<file path="config.mk">
export PLATFORM = ihp-sg13g2
export DESIGN_NAME = rr_arb_mux
export DESIGN_NICKNAME = d
export VERILOG_FILES = /design/src/rtl/rr_arb_mux.sv
export SDC_FILE = /design/constraint.sdc
export NUM_CORES = 1
export LEC_CHECK = 0
export BUFFER_PORTS_ARGS = -buffer_cell sg13g2_buf_2
export CORE_AREA = 22 22 85 88
export CTS_BUF_LIST = sg13g2_buf_4
export DETAILED_ROUTE_END_ITERATION = 16
export DIE_AREA = 0 0 107 110
export HOLD_SLACK_MARGIN = 0.05
export PLACE_DENSITY = 0.67
export SLEW_MARGIN = 30
export SYNTH_ARGS = -nofsm -noshare
export SYNTH_HDL_FRONTEND = slang
export SYNTH_SLANG_ARGS = --single-unit
</file>
<file path="constraint.sdc">
create_clock -name clk -period 1.9 [get_ports clk]
set_clock_uncertainty 0.2 [all_clocks]
set_input_delay 0 -clock clk [delete_from_list [all_inputs] [get_ports clk]]
set_output_delay 0 -clock clk [all_outputs]
set_load 0.03 [all_outputs]
</file>
<file path="src/rtl/rr_arb_mux.sv">
// rr_arb_mux: NCH-channel round-robin / fixed-priority arbiter feeding one registered output slot.
// Latency: 1 cycle from an accepted input word to out_valid/out_data/out_sel.
// Backpressure: an empty slot or out_ready=1 lets a new word load in the same cycle (no bubble);
//               with the slot full and out_ready=0 every in_ready is 0.
//
// Ports:
//   clk, rst_n         - clock; synchronous active-low reset
//   mode               - 0 = round-robin from ptr, 1 = fixed priority (lowest index wins)
//   in_data/in_valid   - packed per-channel data (channel i at [i*WIDTH +: WIDTH]) and requests
//   in_ready           - per-channel accept, combinational, at most one bit high
//   out_data/out_sel   - registered winning word and the index of the channel that supplied it
//   out_valid          - registered; the output slot holds a word
//   out_ready          - downstream accept
module rr_arb_mux #(
    parameter int WIDTH = 4,
    parameter int NCH   = 4,
    parameter int SELW  = 2
) (
    input  logic                 clk,
    input  logic                 rst_n,
    input  logic                 mode,
    input  logic [NCH*WIDTH-1:0] in_data,
    input  logic [NCH-1:0]       in_valid,
    output logic [NCH-1:0]       in_ready,
    output logic [WIDTH-1:0]     out_data,
    output logic                 out_valid,
    input  logic                 out_ready,
    output logic [SELW-1:0]      out_sel
);

    typedef enum logic {
        ST_EMPTY = 1'b0,
        ST_FULL  = 1'b1
    } state_t;

    state_t            state_q, state_d;
    logic [SELW-1:0]   ptr_q, ptr_d;
    logic [SELW-1:0]   sel_q, sel_d;
    logic [WIDTH-1:0]  data_q, data_d;

    logic [NCH-1:0]    grant;
    logic [SELW-1:0]   gnt_idx;
    logic              gnt_any;
    logic [SELW-1:0]   cand;
    logic [WIDTH-1:0]  gnt_data;
    logic              load_en;
    logic              xfer;

    // (base + off) mod NCH. Both operands are below NCH, so a single
    // conditional subtract keeps the result in range for any NCH, which
    // is what stops ptr from ever reaching an unused code when NCH is not
    // a power of two.
    function automatic logic [SELW-1:0] wrap_inc(input logic [SELW-1:0] base,
                                                 input int unsigned     off);
        int unsigned s;
        s = 32'(base) + off;
        if (s >= $unsigned(NCH)) begin
            s = s - $unsigned(NCH);
        end
        return s[SELW-1:0];
    endfunction

    // Arbitration: walk NCH candidates in priority order and keep the first
    // requester. Fixed priority walks 0..NCH-1; round-robin starts at ptr.
    always_comb begin
        grant   = '0;
        gnt_idx = '0;
        gnt_any = 1'b0;
        cand    = '0;
        for (int k = 0; k < NCH; k++) begin
            cand = mode ? SELW'(k) : wrap_inc(ptr_q, k);
            if (!gnt_any && in_valid[cand]) begin
                gnt_any = 1'b1;
                gnt_idx = cand;
            end
        end
        if (gnt_any) begin
            grant[gnt_idx] = 1'b1;
        end
    end

    assign gnt_data = in_data[gnt_idx*WIDTH +: WIDTH];

    // The slot can take a word when it is empty or being drained this cycle.
    assign load_en  = (state_q == ST_EMPTY) || out_ready;

    // Gating with rst_n keeps a requester from believing it was consumed in
    // a reset cycle, since the register update is discarded by the reset.
    assign xfer     = rst_n && load_en && gnt_any;
    assign in_ready = xfer ? grant : '0;

    // Next-state / datapath
    always_comb begin
        state_d = state_q;
        ptr_d   = ptr_q;
        sel_d   = sel_q;
        data_d  = data_q;

        case (state_q)
            ST_EMPTY: begin
                if (xfer) begin
                    state_d = ST_FULL;
                end
            end
            ST_FULL: begin
                if (out_ready && !xfer) begin
                    // Drained with nothing to replace it; data/sel keep their values.
                    state_d = ST_EMPTY;
                end
            end
            default: begin
                state_d = ST_EMPTY;
            end
        endcase

        // The pointer advances past every winner in either mode so that a
        // switch back to round-robin resumes after the last served channel.
        if (xfer) begin
            data_d = gnt_data;
            sel_d  = gnt_idx;
            ptr_d  = wrap_inc(gnt_idx, 1);
        end
    end

    always_ff @(posedge clk) begin
        if (!rst_n) begin
            state_q <= ST_EMPTY;
            ptr_q   <= '0;
            sel_q   <= '0;
            data_q  <= '0;
        end else begin
            state_q <= state_d;
            ptr_q   <= ptr_d;
            sel_q   <= sel_d;
            data_q  <= data_d;
        end
    end

    assign out_valid = (state_q == ST_FULL);
    assign out_data  = data_q;
    assign out_sel   = sel_q;

endmodule

</file>
==> reports/qor.yml, run 1 <==
tightest_slew_ps: 339.6
status: "complete, no violations"
via_per_inst: 5.542
endpoint_kind: "flop"
drv_slew: 0
metal4_length_um: 156
drive_gt1_share_pct: 25.60
antenna_left: 0
numCtsBuffers: 3
ff2ff_path_depth: 9
die_x_um: 107
grt.overflow.total: 0
synth_cell_types: 28
die_h_um: 110
setup_viol: 0
drtIter0Drc: 110
nets: 193
hp-class: "in2reg"
routed_wl_um: 3770
cts_tree: "built"
pin_count: 35
wl_per_cell_um: 22.44
syn_avg_cell_area_um2: 14.74
power_density_nw_per_um2: 284.7
vdd_drop_max_mv: 2.332
relSlewSlack_pct: 86.45
synth-simple-area-share_pct: 27.09
holdPathStages: 4
post_cts_resized: 0
fmax_mhz: 578.9
drv_fanout: 0
antenna_found_initial: 0
reg2reg_to: "out_data[2]"
drtPass1Iterations: 4
synth_comb_area_leader: "simple AND/OR/NAND/NOR gates"
post-route-period-util_pct: 90.92
most-common-layout-cells: "buf_2 (34), dlygate4sd3_1 (18), nand2_1 (14), o21ai_1 (10), mux2_1 (10)"
hp-start: "out_ready"
drc: 0
path_class: "reg2reg"
clk_latency_ps: 160
critPathLaunchType: "flop"
area_delta_synth_final_pct: 35.87
dp_hpwl_um: 2897
clock_path_buffers: 2
netlist_area_um2: 1548
root_buffer: "buf_4"
start_util_pct: 38.30
core-area_um2: 4041
place.gp.congestion: 0.5671
grt_pass1_vias: 945
cts.sinks: 9
min_to: "ptr_q[0]"
dr_total_vias: 931
fin_hold_ws_ps: 119.9
rr_startpoint: "ptr_q[1]"
period_minus_slack_ps: 1728
utilization_pct: 52.04
cp.required_ps: 1750
ys_seq_area_share_pct: 28.49
hold_viol: 0
final_common_cell: "buf_2"
max_cap_violations: 0
portBuffers: 34
grt_util_all_layers_pct: 4.726
htree_levels: 1
synth_top_flop_cell: "dfrbpq_1"
leakagePower_uw: 0.1369
clkTransAtPathRegs_ps: 40
die_area_um2: 11770
synth_compound_area_share_pct: 16.63
nWellTaps: 0
regToRegSetupSlack_ps: 170
rows: 17
grt_max_degree: 9
synth_mux_area_share_pct: 11.73
synth_xor_area_share_pct: 0.9380
n_antenna_cell: 0
yosysWarnings: 1
rsz0062_at_grt: "no"
worstPathMaxFanout: 7
wl_metal2_um: 2032
synth_seq_cells: 9
dr_wl_metal3_um: 1581
power_uw: 598.7
tns_ps: 0
syn_inst: 105
nFillCells: 234
arrival_ps: 1580
grt_pass1_wl_um: 6091
## cells by family (layout without fill, tap and decap cells)
logic type / Yosys count / in the layout
compound gates: 25 / 25
buf+inv: 12 / 67
xor+xnor: 1 / 1
flops: 9 / 9
simple gates: 47 / 47
mux: 10 / 10
other cells: 1 / 9
## stage by stage
| step | instances | cell area, um2 | setup WS, ps |
|---|---|---|---|
| floorplan | 113 | 1606 | 340.6 |
| global placement | 146 | 1760 | 304.8 |
| detailed placement | 146 | 1760 | 199.1 |
| CTS | 168 | 2103 | 183.2 |
| global route | 168 | 2103 | 23.69 |
| finish | 168 | 2103 | 172.4 |
## state kept, by name (all words and copies together) (netlist names)
name       flops
out_valid      1
out_data       4
out_sel        2
ptr_q          2
## Yosys cell counts, types with 2 or more instances
| library cell | number | area share (%) |
|---|---|---|
| nand3_1 | 3 | 1.8 |
| nor2_1 | 7 | 3.3 |
| nand4_1 | 2 | 1.4 |
| buf_4 | 2 | 1.9 |
| a22oi_1 | 8 | 5.6 |
| a221oi_1 | 3 | 2.8 |
| dfrbpq_1 | 9 | 28 |
| nor2_2 | 2 | 1.4 |
| nand2_1 | 14 | 6.6 |
| o21ai_1 | 10 | 5.9 |
| buf_16 | 3 | 8.8 |
| mux2_1 | 10 | 12 |
| and2_1 | 5 | 2.9 |
| a21oi_1 | 4 | 2.3 |
| inv_1 | 4 | 1.4 |
| nor2b_1 | 6 | 3.5 |
| nand2b_1 | 2 | 1.2 |
## repair_timing
item | 4_1_cts | 5_1_grt
hold buffers | 18 | 0
endpoints found under the hold margin | 9 | 0
setup endpoints to repair | 0 | 0
setup buffers | 0 | 0
## worst max-delay path by stage
| stage | end | from | slack (ps) |
|---|---|---|---|
| detailed placement | out_data[2] | ptr_q[1] | 200 |
| global placement | ptr_q[1] | ptr_q[0] | 300 |
| CTS | out_data[2] | ptr_q[1] | 180 |
| finish | out_data[2] | ptr_q[1] | 170 |
| floorplan | ptr_q[1] | ptr_q[0] | 340 |
| global route | out_data[0] | ptr_q[1] | 20 |
## cell type report
| cell class | instances | area (um2) | area share [%] |
|---|---|---|---|
| tie | 9 | 65.32 | 3.106 |
| inverter | 5 | 29.03 | 1.381 |
| clock buffer | 3 | 43.55 | 2.071 |
| timing repair buffer | 58 | 645.9 | 30.72 |
| multi-input combinational | 83 | 872.7 | 41.50 |
| clock inverter | 1 | 5.443 | 0.2588 |
| sequential | 9 | 440.9 | 20.97 |
## layer usage
layer	share of wire, %	GRT usage (%)	vias to the layer above
Metal2	54	13.40	419
Metal1	-	-	489
Metal4	4.1	0	0
Metal3	42	6.306	23
Metal5	0	0	-
## worst max-delay path: stages (launching register included)
cell,delay [ps]
dfrbpq_1,240
buf_1,180
nand2_1,120
o21ai_1,130
a22oi_1,90
a22oi_1,130
buf_1,180
mux2_1,190
a22oi_1,90
nand2_1,60
## power breakdown
part           switching [uW]  internal [uW]  total (uW)
clock network            42.6           59.4         102
logic                     101           98.9         200
registers                10.7            286         297
(Power assumes the default switching activity.)
==> inputs of run 2 (changes only) <==
Settings changed: ABC_AREA from default to 1, CORE_AREA 22 22 85 88 to default, CORE_MARGIN from default to 22, CORE_UTILIZATION from default to 42, DIE_AREA 0 0 107 110 to default, PLACE_DENSITY 0.67 to 0.69.
Clock period 1.9 ns to 1.78 ns, I/O delays scaled along.
==> run 2 against run 1 <==
Against the previous run:
- synthesized cell count is 37% higher
- via count increased by 17%
- clock-buffer cell count stayed put
- worst hold slack got worse by 42 ps
- register-to-register slack worse by 20 ps
- critical endpoint is now in_ready[2]
- combinational power up 95%
- first-iteration DRC count down 45%
- critical path depth is 5 higher
- flip-flop and latch count unchanged
- setup slack worse by 86 ps
==> reports/qor.yml, run 2 <==
status: "complete, no violations"
hp-class: "in2reg"
htree_levels: 1  # unchanged
netlist_area_um2: 1649  # +6.6%
power_uw: 819.9  # +37%
syn_inst: 144  # +37%
grt_pass1_vias: 1121  # +19%
syn_avg_cell_area_um2: 11.45  # -22%
grt_pass1_wl_um: 6703  # +10%
synth_top_flop_cell: "dfrbpq_1"
core-area_um2: 3774  # -6.6%
vdd_drop_max_mv: 6.720  # +190%
cts_tree: "built"
clkTransAtPathRegs_ps: 40  # about the same
leakagePower_uw: 0.1012  # -26%
routed_wl_um: 4137  # +9.7%
grt.overflow.total: 0  # unchanged
yosys.area.top_type_share_pct: 26.73  # -1.8 points
dp_hpwl_um: 3153  # +8.8%
dr_total_vias: 1093  # +17%
hold_viol: 0  # unchanged
relSlewSlack_pct: 93.67  # +7.2 points
n_antenna_cell: 0  # unchanged
most-common-layout-cells: "nand2_1 (37), buf_2 (36), dlygate4sd3_1 (18), inv_1 (16), nand2_2 (15)"
yosys-top-cells-area: "dfrbpq_1 (27%), nand2_1 (16%), nand2_2 (9.9%)"
final_cells: 219  # +30%
cpMaxStageDelayCell: "dfrbpq_2"
cp.required_ps: 1580  # -170 ps
arrival_ps: 1490  # -90 ps
start_util_pct: 43.70  # +5.4 points
portBuffers: 34  # unchanged
grt_max_degree: 9  # unchanged
wl_per_cell_um: 18.89  # -16%
drv_slew: 0  # unchanged
rows: 16  # -1
drive_gt1_share_pct: 33.33  # +7.7 points
antenna_found_initial: 0  # unchanged
utilization_pct: 63.70  # +12 points
fin_hold_ws_ps: 77.87  # -42.03 ps
tightest_slew_ps: 158.8  # -180.9 ps
power_density_nw_per_um2: 341.1  # +20%
area_delta_synth_final_pct: 45.76
numCtsBuffers: 3  # unchanged
yosysWarnings: 1  # unchanged
clock_path_buffers: 2  # unchanged
via_per_inst: 4.991  # -9.9%
worst-path-buf-inv: 4  # +2
fmax_mhz: 590.5
regArea_um2: 442.7  # +0.41%
critPathLaunchType: "flop"
dp_cells: 189  # +29%
clk_latency_ps: 160  # about the same
yosysMostFrequentCell: "nand2_1"
antenna_left: 0  # unchanged
pin_count: 35  # unchanged
place.gp.congestion: 0.5763  # +1.6%
max_cap_violations: 0  # unchanged
synth_cell_types: 19  # -32%
nets: 244  # +26%
crit_family: "simple AND/OR/NAND/NOR gates"
nWellTaps: 0  # unchanged
setup_viol: 0  # unchanged
regToRegSetupSlack_ps: 150  # -20 ps
die_area_um2: 11380  # -3.3%
period_minus_slack_ps: 1694
multi_input_area_um2: 1029  # +18%
grt_util_all_layers_pct: 5.355  # +0.63 points
crit_chain: "nand2_2 > buf_1 > nand2_1 > nand2_2 > nand2_2 > nand2_2 > nor2_1 > nand2_1 > nand3_1 > buf_4 > buf_1 > nand2_2 > nor2b_2 > buf_2"
drv_fanout: 0  # unchanged
die_h_um: 106.7  # -3.0%
die_x_um: 106.7  # -0.31%
synth_seq_cells: 9  # unchanged
drc: 0  # unchanged
final_common_cell: "nand2_1"
worstPathMaxFanout: 8  # +1
post-route-period-util_pct: 95.14
drtPass1Iterations: 4  # unchanged
drtIter0Drc: 61  # -45%
yosys-top-cells-count: "nand2_1 (37), inv_1 (15), nand2_2 (15)"
cts.sinks: 9  # unchanged
largest_reg_flops: 4  # unchanged
ys_seq_area_share_pct: 26.73  # -1.8 points
cp_common_cell: "nand2_2"
synth_area_leader_cell: "dfrbpq_1"
root_buffer: "buf_4"
nFillCells: 215  # -8.1%
endpoint_kind: "output pin"
path_class: "reg2out"
max_stage_delay_ps: 210  # -30 ps
==> run 2: changes by cell type after synthesis, sizes merged, moves of 5 or more <==
cell	change
a21oi	+5
and2	-6
nor2	+10
a22oi	-8
nand3	+11
inv	+12
nand2	+38
mux2	-10
o21ai	-7
nor3	+5
==> run 2: final timing paths <==
path / to / depth (start not counted) / start
worst max-delay path: in_ready[2] / 14 / ptr_q[0]
worst min-delay path: out_valid / 7 / in_valid[3]
worst max register to register: out_data[2] / 13 / ptr_q[0]
worst min register to register: out_sel[1] / 2 / out_sel[1]
==> run 2: logic make-up (layout without fill, tap and decap cells) <==
kind of cell,count (synthesis),count (layout),share of synthesized area (%)
other cells,1,9,0.4400
compound gates,12,12,6.601
buf+inv,21,88,10.45
flops,9,9,26.73
simple gates,101,101,55.78
==> run 2: repair_timing <==
action,in CTS,in global routing
gates resized for setup,0,2
endpoints found under the hold margin,9,0
setup buffers,0,9
hold buffers,18,0
endpoints found under the setup margin,0,8
==> run 2: stage by stage <==
step,cell area (um2),setup TNS (ps),worst slack [ps]
after floorplan,1707,0,251.2
after global routing,2404,-69.34,-45.21
after global placement,1992,0,120.2
final,2404,0,86.43
after CTS,2335,0,22.28
after detailed placement,1992,0,77.73
==> run 2: area by class of cell <==
cell class                 count  area share, %
tie                            9          2.717
inverter                      17          4.000
clock inverter                 1         0.2264
sequential                     9          18.42
clock buffer                   3          1.811
multi-input combinational    113          42.79
timing repair buffer          67          30.04
==> run 2: metal layers <==
| metal | share of wire (%) | GRT usage, % | wire length (um) | vias up |
|---|---|---|---|---|
| Metal1 | - | - | - | 595 |
| Metal2 | 54 | 13.87 | 2234 | 472 |
| Metal3 | 42 | 7.899 | 1724 | 26 |
| Metal4 | 4.3 | 0.5319 | 179 | 0 |
| Metal5 | 0 | 0 | 0 | - |
==> run 2: worst min-delay path, stage by stage <==
cell and delay (ps):
buf_2 60, nand2_2 50, nand2_2 50, nor2_1 50, nand2_1 40, inv_1 50, a21oi_1 70
==> run 2: where the power goes <==
| group | internal, uW | switching (uW) |
|---|---|---|
| clock | 63.4 | 43.8 |
| sequential | 311 | 12.3 |
| combinational | 165 | 224 |
| total | 540 | 280 |
==> inputs of run 3 (changes only) <==
Settings changed: PLACE_DENSITY 0.69 to default, PLACE_DENSITY_LB_ADDON from default to 0.1.
==> run 3 against run 2 <==
Against the previous run:
- wire length shrank 3.2%
- flip-flop and latch count is the same
- final cell count shrank 1.4%
- sequential power is essentially flat
- worst hold slack lost 21 ps
- non-clock buffer count shrank 3
- largest power group unchanged
- critical endpoint unchanged
- register-to-register slack gained 20 ps
- critical path type unchanged
- largest cell class unchanged
- die area is the same
- power grew 0.25%
- first-iteration DRC count shrank 80%
- core utilization shrank 0.29 points
==> reports/qor.yml, run 3 (same netlist as run 2, synthesis figures left out) <==
vdd_drop_max_mv: 3.880  # -42%
max_cap_violations: 0  # unchanged
via_per_inst: 4.806  # -3.7%
holdPathStages: 7  # unchanged
die_x_um: 106.7  # unchanged
clock_path_buffers: 2  # unchanged
routed_wl_um: 4003  # -3.2%
crit_chain: "nand2_2 > nand2_2 > nand2_2 > nor2_2 > nand4_1 > nand3_1 > buf_4 > buf_1 > nand2_2 > nor2b_2 > buf_2"
core-area_um2: 3774  # unchanged
drtPass1Iterations: 4  # unchanged
portBuffers: 34  # unchanged
rsz0062_at_grt: "no"
dp_hpwl_um: 3063  # -2.9%
area_delta_synth_final_pct: 45.10
regToRegSetupSlack_ps: 170  # +20 ps
reg2reg_to: "out_data[1]"
cp.required_ps: 1580  # about the same
dr_total_vias: 1038  # -5.0%
power_uw: 821.9  # +0.25%
fmax_mhz: 619.2  # +4.9%
multi_input_area_um2: 1029  # unchanged
grt_util_all_layers_pct: 5.280  # -0.076 points
drv_fanout: 0  # unchanged
utilization_pct: 63.41  # -0.29 points
post-route-period-util_pct: 90.73  # -4.4 points
die_h_um: 106.7  # unchanged
numCtsBuffers: 3  # unchanged
ff2ff_path_depth: 15  # +2
endpoint_kind: "output pin"
place.gp.congestion: 0.5824  # +1.1%
period_minus_slack_ps: 1615  # -78.58 ps
setup_viol: 0  # unchanged
power_density_nw_per_um2: 343.4  # +0.70%
cp_common_cell: "nand2_2"
nets: 241  # -1.2%
tightest_slew_ps: 178.6  # +19.85 ps
min_to: "out_valid"
regArea_um2: 442.7  # unchanged
leakagePower_uw: 0.1008  # -0.39%
grt.overflow.total: 0  # unchanged
arrival_ps: 1410  # -80 ps
n_antenna_cell: 0  # unchanged
clk_latency_ps: 160  # about the same
rr_startpoint: "ptr_q[0]"
hp-class: "in2reg"
tns_ps: 0  # unchanged
status: "complete, no violations"
max_stage_delay_ps: 200  # about the same
pin_count: 35  # unchanged
hp-start: "in_valid[3]"
final_common_cell: "nand2_1"
nFillCells: 217  # +0.93%
grt_pass1_wl_um: 6616  # -1.3%
root_buffer: "buf_4"
cts.sinks: 9  # unchanged
pre_cts_ws_ps: 45.97  # -31.77 ps
start_util_pct: 43.70  # unchanged
drv_slew: 0  # unchanged
wl_per_cell_um: 18.53  # -1.9%
die_area_um2: 11380  # unchanged
crit_start: "ptr_q[0]"
path_class: "reg2out"
grt_pass1_vias: 1123  # +0.18%
relSlewSlack_pct: 92.88  # -0.79 points
setup_ws_ps: 165.0  # +78.58 ps
antenna_left: 0  # unchanged
antenna_found_initial: 0  # unchanged
clkTransAtPathRegs_ps: 40  # about the same
design_area_um2: 2393  # -0.45%
drc: 0  # unchanged
rows: 16  # unchanged
largest_reg_flops: 4  # unchanged
drtIter0Drc: 12  # -80%
critPathLaunchType: "flop"
cts_tree: "built"
hold_viol: 0  # unchanged
nWellTaps: 0  # unchanged
htree_levels: 1  # unchanged
grt_max_degree: 9  # unchanged
most-common-layout-cells: "nand2_1 (37), buf_2 (34), dlygate4sd3_1 (18), inv_1 (16), nand2_2 (15)"
cpMaxStageDelayCell: "dfrbpq_2"
place_area_um2: 1990  # about the same
drive_gt1_share_pct: 33.80  # +0.46 points
worstPathMaxFanout: 8  # unchanged
-- run 3: cell types whose count changed in the layout (fill, tap and decap cells not counted) --
cell | previous run | this run
buf_4 | 4 | 6
buf_2 | 36 | 34
buf_1 | 12 | 9
-- run 3: power by group --
group	internal, uW	switching [uW]
clock	63.4	44.4
combinational	169	222
sequential	311	11.2
-- run 3: metrics by stage --
stage / std cells / hold WS, ps
global placement: 189 / -5.730
floorplan: 152 / -89.28
CTS: 211 / 61.86
global route: 216 / 109.4
detailed placement: 189 / -4.073
finish: 216 / 57.01
-- run 3: worst max-delay path by stage --
stage	end	slack, ps	cells past startpoint
global route	in_ready[3]	6	12
finish	in_ready[2]	170	11
detailed placement	out_data[2]	50	15
CTS	out_data[2]	40	15
global placement	out_data[2]	80	15
floorplan	ptr_q[1]	250	13
-- run 3: cell type report --
type	instances	share of cell area (%)
clock buffers	3	1.820
clock inverters	1	0.2274
inverters	17	4.018
multi-input cells	113	42.99
flip-flops and latches	9	18.50
tie cells	9	2.729
repair buffers	64	29.72
-- run 3: what timing repair did --
item                                    in CTS  in global routing
gates resized for setup                      0                  5
endpoints found under the setup margin       0                  8
hold buffers                                18                  0
hold endpoints to repair                     9                  0
setup buffers                                0                  6
-- run 3: critical path: cells and delay by family, from the launching register on --
family	cells	cell delay, ps
buffers and inverters	3	320
DFF	1	200
and+or+nand+nor	8	720
-- run 3: per-layer routing --
layer | up-vias | global-route usage, % | wire length [um]
Metal1 | 591 | - | -
Metal2 | 434 | 13.74 | 2239
Metal3 | 13 | 7.833 | 1685
Metal4 | 0 | 0.3989 | 78
Metal5 | - | 0 | 0
